[config.mk]
export PLATFORM = ihp-sg13g2
export DESIGN_NAME = io_int_responder
export DESIGN_NICKNAME = d
export VERILOG_FILES = /design/src/rtl/io_int_responder.sv
export SDC_FILE = /design/constraint.sdc
export NUM_CORES = 1
export LEC_CHECK = 0
export ABC_AREA = 0
export BUFFER_PORTS_ARGS = -buffer_cell sg13g2_buf_2
export CORE_MARGIN = 20
export CORE_UTILIZATION = 40
export CTS_BUF_LIST = sg13g2_buf_8
export CTS_CLUSTER_SIZE = 7
export DETAILED_ROUTE_END_ITERATION = 7
export PLACE_DENSITY = 0.72
export SYNTH_ARGS = -nofsm -noshare
export SYNTH_HDL_FRONTEND = slang
export SYNTH_SLANG_ARGS = --single-unit
[constraint.sdc]
create_clock -name clk -period 2.1 [get_ports clk]
set_clock_uncertainty 0.2 [all_clocks]
set_input_delay 0.42 -clock clk [delete_from_list [all_inputs] [get_ports clk]]
set_output_delay 0.42 -clock clk [all_outputs]
set_load 0.005 [all_outputs]
[src/rtl/io_int_responder.sv]
// rtl/io_int_responder.sv - device-side I/O and interrupt responder with word FIFO (optional drop-on-timeout via IO_TIMEOUT_EN)
module io_int_responder #(
    parameter int DEPTH   = 4,
    parameter int PTR_W   = 2,
    parameter int TIMEOUT = 255
) (
    input  logic             clk,
    input  logic             reset,
    input  logic [15:0]      ext_data,
    input  logic             ext_valid,
    output logic             ext_ready,
    output logic [15:0]      data_in,
    output logic             interrupt,
    input  logic             int_ack,
    input  logic [15:0]      data_out,
    input  logic             out_we,
    output logic [15:0]      out_data,
    output logic             out_valid,
    output logic [PTR_W:0]   fifo_count,
    output logic             overflow,
    output logic             timeout_err
);

    typedef enum logic [1:0] {
        ST_IDLE = 2'd0,
        ST_REQ  = 2'd1,
        ST_GAP  = 2'd2
    } state_t;

    localparam logic [PTR_W:0] L_FULL = (PTR_W + 1)'(DEPTH);

    state_t           r_state;
    state_t           w_next_state;

    logic [15:0]      r_mem [DEPTH];
    logic [PTR_W-1:0] r_wr_ptr;
    logic [PTR_W-1:0] r_rd_ptr;
    logic [PTR_W:0]   r_count;

    logic [15:0]      r_data_in;
    logic             r_interrupt;
    logic [15:0]      r_out_data;
    logic             r_out_valid;
    logic             r_overflow;

    logic             w_full;
    logic             w_push;
    logic             w_pop;
    logic             w_load;
    logic             w_tmo_hit;

    // Readiness depends only on the current count, so a pop in the same cycle
    // never makes room for a push that arrives while full.
    assign w_full = (r_count == L_FULL);
    assign w_push = ext_valid && !w_full;
    assign w_pop  = (r_state == ST_REQ) && (int_ack || w_tmo_hit);

    assign ext_ready  = !w_full;
    assign fifo_count = r_count;
    assign data_in    = r_data_in;
    assign interrupt  = r_interrupt;
    assign out_data   = r_out_data;
    assign out_valid  = r_out_valid;
    assign overflow   = r_overflow;

    // FIFO storage; buffered words are discarded on reset by clearing the pointers
    always_ff @(posedge clk) begin
        if (w_push) begin
            r_mem[r_wr_ptr] <= ext_data;
        end
    end

    // FIFO pointers and occupancy
    always_ff @(posedge clk or negedge reset) begin
        if (!reset) begin
            r_wr_ptr <= '0;
            r_rd_ptr <= '0;
            r_count  <= '0;
        end else begin
            if (w_push) begin
                r_wr_ptr <= r_wr_ptr + 1'b1;
            end
            if (w_pop) begin
                r_rd_ptr <= r_rd_ptr + 1'b1;
            end
            case ({w_push, w_pop})
                2'b10:   r_count <= r_count + 1'b1;
                2'b01:   r_count <= r_count - 1'b1;
                default: r_count <= r_count;
            endcase
        end
    end

    // Sticky flag for pushes refused because the FIFO was full
    always_ff @(posedge clk or negedge reset) begin
        if (!reset) begin
            r_overflow <= 1'b0;
        end else if (ext_valid && w_full) begin
            r_overflow <= 1'b1;
        end
    end

    // Delivery state register
    always_ff @(posedge clk or negedge reset) begin
        if (!reset) begin
            r_state <= ST_IDLE;
        end else begin
            r_state <= w_next_state;
        end
    end

    // Delivery next state: IDLE fetches the head, REQ waits for ack, GAP keeps interrupt low one extra cycle
    always_comb begin
        w_next_state = r_state;
        w_load       = 1'b0;
        case (r_state)
            ST_IDLE: begin
                if (r_count != '0) begin
                    w_next_state = ST_REQ;
                    w_load       = 1'b1;
                end
            end
            ST_REQ: begin
                if (int_ack || w_tmo_hit) begin
                    w_next_state = ST_GAP;
                end
            end
            ST_GAP: begin
                w_next_state = ST_IDLE;
            end
            default: begin
                w_next_state = ST_IDLE;
            end
        endcase
    end

    // Registered request and word presented to the core; data_in holds outside REQ
    always_ff @(posedge clk or negedge reset) begin
        if (!reset) begin
            r_interrupt <= 1'b0;
            r_data_in   <= '0;
        end else begin
            r_interrupt <= (w_next_state == ST_REQ);
            if (w_load) begin
                r_data_in <= r_mem[r_rd_ptr];
            end
        end
    end

    // Core write port, independent of delivery; last write wins
    always_ff @(posedge clk or negedge reset) begin
        if (!reset) begin
            r_out_data  <= '0;
            r_out_valid <= 1'b0;
        end else begin
            r_out_valid <= out_we;
            if (out_we) begin
                r_out_data <= data_out;
            end
        end
    end

`ifdef IO_TIMEOUT_EN
    localparam int              TMO_W      = (TIMEOUT < 2) ? 1 : $clog2(TIMEOUT + 1);
    localparam logic [TMO_W-1:0] L_TMO_LAST = TMO_W'(TIMEOUT - 1);

    logic [TMO_W-1:0] r_tmo_cnt;
    logic             r_timeout_err;

    // The drop fires in the TIMEOUT-th unacknowledged REQ cycle; an ack in that cycle wins
    assign w_tmo_hit   = (r_state == ST_REQ) && !int_ack && (r_tmo_cnt == L_TMO_LAST);
    assign timeout_err = r_timeout_err;

    // Cycles spent waiting in REQ, restarted on every entry into REQ
    always_ff @(posedge clk or negedge reset) begin
        if (!reset) begin
            r_tmo_cnt <= '0;
        end else if (w_load) begin
            r_tmo_cnt <= '0;
        end else if ((r_state == ST_REQ) && !int_ack) begin
            r_tmo_cnt <= r_tmo_cnt + 1'b1;
        end
    end

    // Sticky flag for words dropped without acknowledgement
    always_ff @(posedge clk or negedge reset) begin
        if (!reset) begin
            r_timeout_err <= 1'b0;
        end else if (w_tmo_hit) begin
            r_timeout_err <= 1'b1;
        end
    end
`else
    // Without the counter REQ waits indefinitely; TIMEOUT has no effect here
    assign w_tmo_hit   = 1'b0;
    assign timeout_err = (TIMEOUT < 0);
`endif

endmodule

# --- After elaboration in Yosys (flattened, before gate mapping) ---
# Memory sizes are Yosys's and may differ from the RTL's. A register that Yosys moved wholly into a read port is not among the register bits.
# Cells that the tools add are included.
# W data, S select, Z words.
word_totals:
  regBits: 28
  mem_bits_rw: 64
  input_bits: 37
  out_inout_bits: 40
  elab_cells: 34
  n_memories: 1
classes:
  n_addsub: 4
  n_eq_ne: 5
  mux: 8
  n_reduce_logical: 8
mem_list:
  columns: ["name", "depth", "word_bits", "rd", "rd_ports_with_merged_regs", "wr", "line_no", "rtl"]
  rows:
  - ["r_mem", 4, 16, 1, 1, 1, "35", "logic [15:0] r_mem [DEPTH];"]
op_table:
  columns: ["op", "count"]
  rows:
  - ["$eq A2 B1 Y1 const B", 3]
  - ["$pmux W3 S2", 1]
  - ["$add A2 B1 Y2 const B", 2]
  - ["$mux W1", 4]
  - ["$mux W2", 2]
  - ["$pmux W2 S2", 1]
  - ["$add A3 B1 Y3 const B", 1]
  - ["$eq A3 B3 Y1 const B", 1]
  - ["$logic_and A1 B1 Y1", 3]
  - ["$reduce_bool A3 Y1", 1]
  - ["$sub A3 B1 Y3 const B", 1]
  - ["$eq A2 B2 Y1 const B", 1]
  - ["$logic_not A1 Y1", 2]
  - ["$logic_not A2 Y1", 1]
  - ["$reduce_bool A2 Y1", 1]

# --- Logic depth before layout (Yosys ltp) ---
# Gate-level depths: netlist of run 1.
logic_depth:
  word_depth: 5
  ltp_mapped: 7
  ltp_nobuf: 4

# --- Worst setup path after synthesis of run 1 ---
# Ideal clock, no wire load.
synth_path:
  kind: "input to register"
  startpoint: "in ext_valid"
  endpoint: "mem r_mem[1][10]"
  setup_time_ns: 0.122
  arrival_ns: 1.126
  required_time_ns: 1.778
  slack_ns: 0.652
  stages: 5
  n_path_buf: 2
  cell_sequence: "o21ai_1 -> buf_4 -> nor3_2 -> buf_8 -> mux2_1"
synth_via:
  elab_chain_len: 3
synth_lines:
  columns: ["item", "line_no", "rtl"]
  rows:
  - ["start, declared", "10", "input logic ext_valid,"]
  - ["$logic_and A1 B1 Y1", "55", "assign w_push = ext_valid && !w_full;"]
  - ["$mux W1", "68", "if (w_push) begin"]
  - ["$mux W1 (not written as such)", "69", "r_mem[r_wr_ptr] <= ext_data;"]
  - ["end, declared", "35", null]
# No other way between the ends.

# --- Worst setup path in the final report of run 1 ---
layout_path:
  startpoint: "reg r_count[0], in the netlist fifo_count[0]"
  endpoint: "mem r_mem[0][3]"
layout_via:
  elab_chain_len: 5
layout_lines:
  columns: ["item", "line_no", "rtl"]
  rows:
  - ["start, declared", "38", "logic [PTR_W:0] r_count;"]
  - ["start signal, assigned", "87", "2'b10: r_count <= r_count + 1'b1;"]
  - ["start signal, assigned", "88", "2'b01: r_count <= r_count - 1'b1;"]
  - ["start signal, assigned", "89", "default: r_count <= r_count;"]
  - ["$eq A3 B3 Y1", "54", "assign w_full = (r_count == L_FULL);"]
  - ["$logic_not A1 Y1", "55", null]
  - ["$logic_and A1 B1 Y1", "55", null]
  - ["$mux W1", "68", null]
  - ["$mux W1 (not written as such)", "69", null]
# No other way between the ends.

==> metrics.yaml, run 1 <==
num_tap_cells: 0
drv_fanout: 1
drv_cap: 0
rsz0062_at_grt: "false"
synth_common_cells: "dfrbpq_1, mux2_1, mux4_1"
timing.fmax_mhz: 606
drt-initial-drc-count: 98
routed_via_density: 5.58
grt_use_total: 0.0543
hpwl_mm: 10.3
rows: 37
max_stage_delay_ns: 0.32
setup_violations: 0
design.final.nets: 488
ys_ff_latch: 107
worst_ep_arrival_time_ns: 1.56
syn_area_per_cell_sq_um: 29.6
synth_top_area_share: 0.633
ctsHoldBuffers: 0
clock_sinks: 107
route.detailed.drc: 0
fp.dieH_microns: 184
firstDrtPassIters: 4
slowest_stage: "nand4_1"
peakVddDrop_mv: 6.96
post-cts-setup-buffers: 0
coreArea_sq_um: 20100
drt_wl_total_mm: 13.0
hold_viol_final: 0
holdCritPathClass: "flip-flop to flip-flop"
placed_cell_area_sq_um: 9450
ant_nets: 0
antenna_found_initial: 0
crit_type: "flip-flop to flip-flop"
grt_pass1_wl_mm: 20.3
synthTopCellsByArea: "dfrbpq_1, mux2_1, mux4_1"
netlist_area_sq_um: 8280
violations: "max-fanout violations"
grt_pass1_vias: 2942
grt_overflow: 0
crit_chain: "buf_1 > nor2b_1 > nand2b_1 > nand4_1 > buf_1 > mux2_1"
synthDistinctLibCells: 27
worst-slew-pin-transition_ns: 0.408
cp-start-kind: "flip-flop"
final_area_sq_um: 9880
vias: 2533
area.growth.synth_to_final_pct: 19.3
crit_fanout: 8
yosysMostFrequentCell: "dfrbpq_1"
crit_buf_inv: 2
path_delay_family: "simple AND/OR/NAND/NOR gates"
cellLeakagePower_uw: 0.711
status: "finished with violations"
gp_congestion: 0.530
die-area_sq_um: 33800
antenna_cells: 0
powerDensity_nw_per_um2: 736
fin_setup_tns_ns: 0
clock_latency_ns: 0.23
grt_max_degree: 17
required_ns: 2.01
initial_core_util: 0.413
cts_root_buffer: "buf_8"
slew_violations: 0
end_kind: "flip-flop"
ios: 77
htree_levels: 4
crit_path_frequent_cell: "buf_1"
synth-main-ff-cell: "dfrbpq_1"
ys_seq_area_frac: 0.633
drive_above_1_share: 0.238
post_cts_resized: 0
period_needed_ns: 1.65
postSynthCellCount: 280
cts_tree: "built"
die_x_microns: 184
io_buffers: 75
cts_made_buffers: 17
clkTransAtPathRegs_ns: 0.03
yosys_warnings: 1
routedWlPerCell_microns: 28.6
relSlewSlack: 0.837
clock_path_buffers: 2
yosysTopAreaCell: "dfrbpq_1"
min_period_over_period: 0.786
-- routing by layer --
| metal | wire, microns | vias to the layer above | global-route usage |
|---|---|---|---|
| Metal1 | - | 1399 | - |
| Metal2 | 6630 | 1113 | 0.128 |
| Metal3 | 6310 | 21 | 0.0933 |
| Metal4 | 61 | 0 | 0 |
| Metal5 | 0 | - | 0 |
-- cell type report --
| cell class | instances | area (sq um) |
|---|---|---|
| repair buffers | 105 | 929 |
| multi-input cells | 149 | 2770 |
| tie cells | 65 | 472 |
| clock inverters | 5 | 27.2 |
| flip-flops and latches | 107 | 5240 |
| clock buffers | 17 | 401 |
| fillers | 1059 | 10200 |
| inverters | 6 | 32.7 |
-- metrics by stage --
stage               worst slack, ns  instances  power, uW  utilization  hold slack [ns]
detailed placement            0.287        432       6270        0.471           0.0756
global route                  0.263        454       7610        0.492            0.112
floorplan                     0.652        343       5750            -           0.0670
finish                        0.450        454       7270        0.492           0.0869
CTS                           0.405        454       7340        0.492           0.0862
global placement              0.395        432       6210        0.471           0.0694
-- flip-flops by register name, indices dropped and copies added (netlist names) --
register,cells
r_state,2
overflow,1
r_rd_ptr,2
r_mem,64
out_valid,1
r_wr_ptr,2
data_in,16
fifo_count,3
out_data,16
-- worst reg2reg max path: stages (launching register included) --
cell and delay [ns]:
dfrbpq_1 0.20, buf_1 0.16, nor2b_1 0.09, nand2b_1 0.10
nand4_1 0.32, buf_1 0.27, mux2_1 0.18
-- worst paths after layout --
kind	from	slack [ns]	endpoint	cells past startpoint
max	fifo_count[0]	0.45	r_mem[0][3]	6
min	overflow	0.09	overflow	2
max reg2reg	fifo_count[0]	0.45	r_mem[0][3]	6
min reg2reg	overflow	0.09	overflow	2
max in group asynchronous	reset	1.02	data_in[12]	3
min in group asynchronous	reset	0.19	overflow	1
-- power breakdown --
| group | switching [uW] | internal, uW |
|---|---|---|
| Clock | 469 | 597 |
| Combinational | 618 | 1250 |
| Sequential | 348 | 3980 |
| Total | 1440 | 5830 |
-- logic make-up (layout without fill, tap and decap cells) --
| group | count (synthesis) | count (layout) | share of synthesized area |
|---|---|---|---|
| AO/OA/AOI/OAI | 6 | 6 | 0.00723 |
| buffers and inverters | 22 | 133 | 0.0305 |
| XOR/XNOR | 5 | 5 | 0.00876 |
| AND/OR/NAND/NOR | 26 | 26 | 0.0333 |
| flip-flops | 107 | 107 | 0.633 |
| other | 2 | 65 | 0.00175 |
| multiplexers | 112 | 112 | 0.285 |
-- placed cells by master, fill, tap and decap left out --
cell / netlist / routed
nand2b_1: 3 / 3
nor4_1: 1 / 1
nand3b_1: 1 / 1
buf_1: 6 / 25
mux2_2: 7 / 7
a221oi_1: 1 / 1
buf_2: 5 / 76
o21ai_1: 5 / 5
buf_4: 1 / 4
and3_1: 2 / 2
xnor2_1: 5 / 5
mux2_1: 89 / 89
nor3_2: 4 / 4
and2_1: 1 / 1
nor3_1: 5 / 5
inv_1: 6 / 11
nand4_1: 1 / 1
tiehi: 1 / 64
nor2b_1: 4 / 4
buf_8: 3 / 17
tielo: 1 / 1
or2_1: 1 / 1
dfrbpq_1: 107 / 107
nand3_1: 1 / 1
mux4_1: 16 / 16
nand2_1: 2 / 2
Note: power is estimated with default switching activity, not from simulation.
==> run 2: changes to the inputs <==
- clock period: 2.1 -> 1.6 ns (I/O delays scaled with it)
==> metrics.yaml, run 2 (synthesis gave the netlist of run 1 again) <==
status: "finished with violations"
violations: "max-fanout violations"
drv_cap: 0
min_period_over_period: 0.921
clkTransAtPathRegs_ns: 0.03
slew_violations: 0
io_buffers: 75
rows: 37
clock_sinks: 107
num_tap_cells: 0
cts_root_buffer: "buf_8"
routed_via_density: 5.54
route.detailed.drc: 0
grt_use_total: 0.0555
largest_register_ffs: 64
fp.dieH_microns: 184
die-area_sq_um: 33800
rsz0062_at_grt: "false"
clock_path_buffers: 2
ios: 77
holdCritPathClass: "input port to flip-flop"
period_needed_ns: 1.47
ant_nets: 0
wl_metal3_mm: 6.27
routed.top_layer: "Metal4"
drt_wl_total_mm: 13.2
end_kind: "flip-flop"
required_ns: 1.52
worst-slew-pin-transition_ns: 0.316
drv_fanout: 1
cts_made_buffers: 17
area.growth.synth_to_final_pct: 21.3
setup_violations: 0
ff2ff_path_depth: 6
coreArea_sq_um: 20100
htree_levels: 4
final_cell_mix: "dfrbpq_1, mux2_1, buf_2, tiehi, buf_1"
drt-metal2-wl_mm: 6.88
final.fill_count: 1091
drt-initial-drc-count: 75
multi_input_area_sq_um: 2770
fin_setup_tns_ns: 0
whs_path_depth: 2
timing.fmax_mhz: 678
ctsHoldBuffers: 0
gp_congestion: 0.528
peakVddDrop_mv: 6.59
clock_latency_ns: 0.24
antenna_found_initial: 0
cts_tree: "built"
place_worst_setup_slack_ns: -0.0443
powerDensity_nw_per_um2: 963
grt_pass1_vias: 2982
worst_ep_arrival_time_ns: 1.39
cellLeakagePower_uw: 0.695
initial_core_util: 0.413
drive_above_1_share: 0.246
crit_type: "flip-flop to flip-flop"
final_area_sq_um: 10000
relSlewSlack: 0.874
firstDrtPassIters: 4
grt_max_degree: 17
crit_fanout: 6
regArea_sq_um: 5240
die_x_microns: 184
placed_cell_area_sq_um: 9580
routedWlPerCell_microns: 28.2
antenna_cells: 0
dr_wl_metal4_microns: 60
cp-start-kind: "flip-flop"
final_cells: 468
hold_viol_final: 0
grt_pass1_wl_mm: 20.6
setup_ws_ns: 0.126
dp_cells: 443
hpwl_mm: 10.3
regMostFlops: "r_mem"
design.final.nets: 502
final_common_cell: "dfrbpq_1"
grt_overflow: 0
vias: 2592
-- run 2: cell types whose count changed in the layout (fill, tap and decap cells not counted), sizes merged --
cell	before	now
buf	122	136
-- run 2: stage by stage --
| step | utilization | hold slack [ns] | power, uW |
|---|---|---|---|
| final | 0.500 | 0.0723 | 9670 |
| after global routing | 0.500 | 0.0462 | 10100 |
| after CTS | 0.499 | 0.0531 | 9750 |
| after detailed placement | 0.477 | 0.0775 | 8330 |
| after global placement | 0.477 | 0.0679 | 8250 |
| after floorplan | - | 0.0670 | 7540 |
-- run 2: critical path, cell delays in order (launching register included) --
cell      delay, ns
dfrbpq_1       0.18
buf_1          0.14
nand2b_1       0.10
o21ai_1        0.29
nor3_2         0.13
buf_2          0.16
mux2_1         0.15
-- run 2: final cells by class --
class,count,area share
inverter,6,0.00325
clock inverter,5,0.00271
multi-input combinational,149,0.276
timing repair buffer,119,0.109
tie,65,0.0470
sequential,107,0.522
clock buffer,17,0.0399
-- run 2: timing repair --
item                       4_1_cts  5_1_grt
setup buffers                    0        3
resized for setup                0        2
setup endpoints to repair        0       18
-- run 2: worst paths after layout --
| path | startpoint | end | slack (ns) |
|---|---|---|---|
| setup / recovery | fifo_count[2] | r_mem[2][10] | 0.13 |
| hold / removal | data_out[3] | out_data[3] | 0.07 |
| setup reg to reg | fifo_count[2] | r_mem[2][10] | 0.13 |
| hold reg to reg | overflow | overflow | 0.09 |
| max in group asynchronous | reset | out_data[1] | 0.72 |
| min in group asynchronous | reset | overflow | 0.13 |
-- run 2: power by group --
part | internal, uW | total [uW] | switching, uW
Sequential | 5230 | 5640 | 411
Combinational | 1730 | 2630 | 894
Clock | 784 | 1400 | 615
Total | 7750 | 9670 | 1920
-- run 2: metal layers --
metal / vias to the layer above / track usage
Metal5: - / 0
Metal4: 0 / 0
Metal3: 12 / 0.0927
Metal2: 1149 / 0.134
Metal1: 1431 / -
==> run 3: changes to the inputs <==
- PLACE_DENSITY: 0.72 -> 0.75
- clock period: 1.6 -> 1.35 ns (I/O delays scaled with it)
==> metrics.yaml, run 3 (synthesis gave the netlist of run 1 again) <==
rows: 37
whs_ns: 0.0362
cts_root_buffer: "buf_8"
required_ns: 1.26
num_tap_cells: 0
die_x_microns: 184
ctsHoldBuffers: 0
p_total_uw: 11500
route.detailed.drc: 0
crit_chain: "nor2b_1 > nand2b_1 > nand4_1 > buf_4 > buf_2 > mux2_1"
cp-start-kind: "flip-flop"
clock_path_buffers: 2
setup_violations: 0
final_area_sq_um: 10100
design.final.nets: 499
ios: 77
antenna_found_initial: 0
die-area_sq_um: 33800
clock_sinks: 107
powerDensity_nw_per_um2: 1140
cellLeakagePower_uw: 0.693
slowest_stage: "dfrbpq_1"
violations: "max-fanout violations"
peakVddDrop_mv: 10.8
grt_use_total: 0.0542
io_buffers: 75
min_period_over_period: 0.998
routed_via_density: 5.57
final_cell_mix: "dfrbpq_1, mux2_1, buf_2, tiehi, buf_8"
firstDrtPassIters: 4
drive_above_1_share: 0.263
fin_setup_tns_ns: 0
period_needed_ns: 1.35
fp.dieH_microns: 184
antenna_cells: 0
drt-initial-drc-count: 80
routedWlPerCell_microns: 27.9
relSlewSlack: 0.877
worst_ep_arrival_time_ns: 1.26
gp_congestion: 0.548
max_stage_delay_ns: 0.21
grt_pass1_vias: 3064
area.growth.synth_to_final_pct: 22.2
cts_made_buffers: 17
grt_max_degree: 17
whs_path_depth: 2
final_common_cell: "dfrbpq_1"
coreArea_sq_um: 20100
drv_cap: 0
end_kind: "flip-flop"
drt_wl_total_mm: 13.3
slew_violations: 0
htree_levels: 4
timing.fmax_mhz: 742
drv_fanout: 1
vias: 2645
crit_type: "flip-flop to flip-flop"
hpwl_mm: 10.4
largest_register_ffs: 64
holdCritPathClass: "input port to flip-flop"
initial_core_util: 0.413
clock_latency_ns: 0.23
status: "finished with violations"
cts_tree: "built"
crit_fanout: 5
grt_pass1_wl_mm: 20.4
placed_cell_area_sq_um: 9510
grt_overflow: 0
ff2ff_path_depth: 6
rsz0062_at_grt: "true"
clkTransAtPathRegs_ns: 0.03
regMostFlops: "r_mem"
hold_viol_final: 0
ant_nets: 0
worst-slew-pin-transition_ns: 0.308
[run 3: final cells by class]
| type | instances | area, sq um |
|---|---|---|
| clock inverter | 15 | 81.6 |
| timing repair buffer | 116 | 1120 |
| inverter | 6 | 32.7 |
| multi-input combinational | 149 | 2770 |
| tie | 65 | 472 |
| fill | 1073 | 9950 |
| clock buffer | 17 | 401 |
| sequential | 107 | 5240 |
[run 3: per-stage QoR]
step,util,instances,setup slack (ns)
2_1_floorplan,-,343,-0.0546
6_report,0.504,475,0.00304
3_5_place_dp,0.474,437,-0.0381
3_3_place_gp,0.474,436,-0.0173
5_1_grt,0.504,475,-0.0296
4_1_cts,0.499,472,0.00133
[run 3: critical path, delay by kind of cell, from the launching register on]
family	cells	cell delay (ns)
and+or+nand+nor	3	0.40
muxes	1	0.18
buffers and inverters	2	0.24
DFF	1	0.21
[run 3: routing by layer]
| metal | vias to the layer above | track usage | wire length [microns] | part of all wire |
|---|---|---|---|---|
| Metal5 | - | 0 | 0 | 0 |
| Metal4 | 0 | 0 | 97 | 0.0073 |
| Metal3 | 14 | 0.0952 | 6610 | 0.50 |
| Metal2 | 1198 | 0.125 | 6540 | 0.49 |
| Metal1 | 1433 | - | - | - |
[run 3: final timing paths]
kind,slack [ns],endpoint,start
worst max-delay path,0.003,r_mem[0][13],fifo_count[2]
worst min-delay path,0.04,out_data[1],data_out[1]
worst max register to register,0.003,r_mem[0][13],fifo_count[2]
worst min register to register,0.08,overflow,overflow
max in group asynchronous,0.53,out_data[12],reset
min in group asynchronous,0.09,out_data[8],reset
[run 3: where the power goes]
part / internal [uW] / switching, uW
clock: 952 / 766
sequential: 6200 / 513
combinational: 2080 / 1030
[run 3: repair_timing]
item / CTS / global route
setup buffers: 3 / 3
pin swaps: 2 / 3
resized for setup: 1 / 12
setup endpoints to repair: 16 / 67
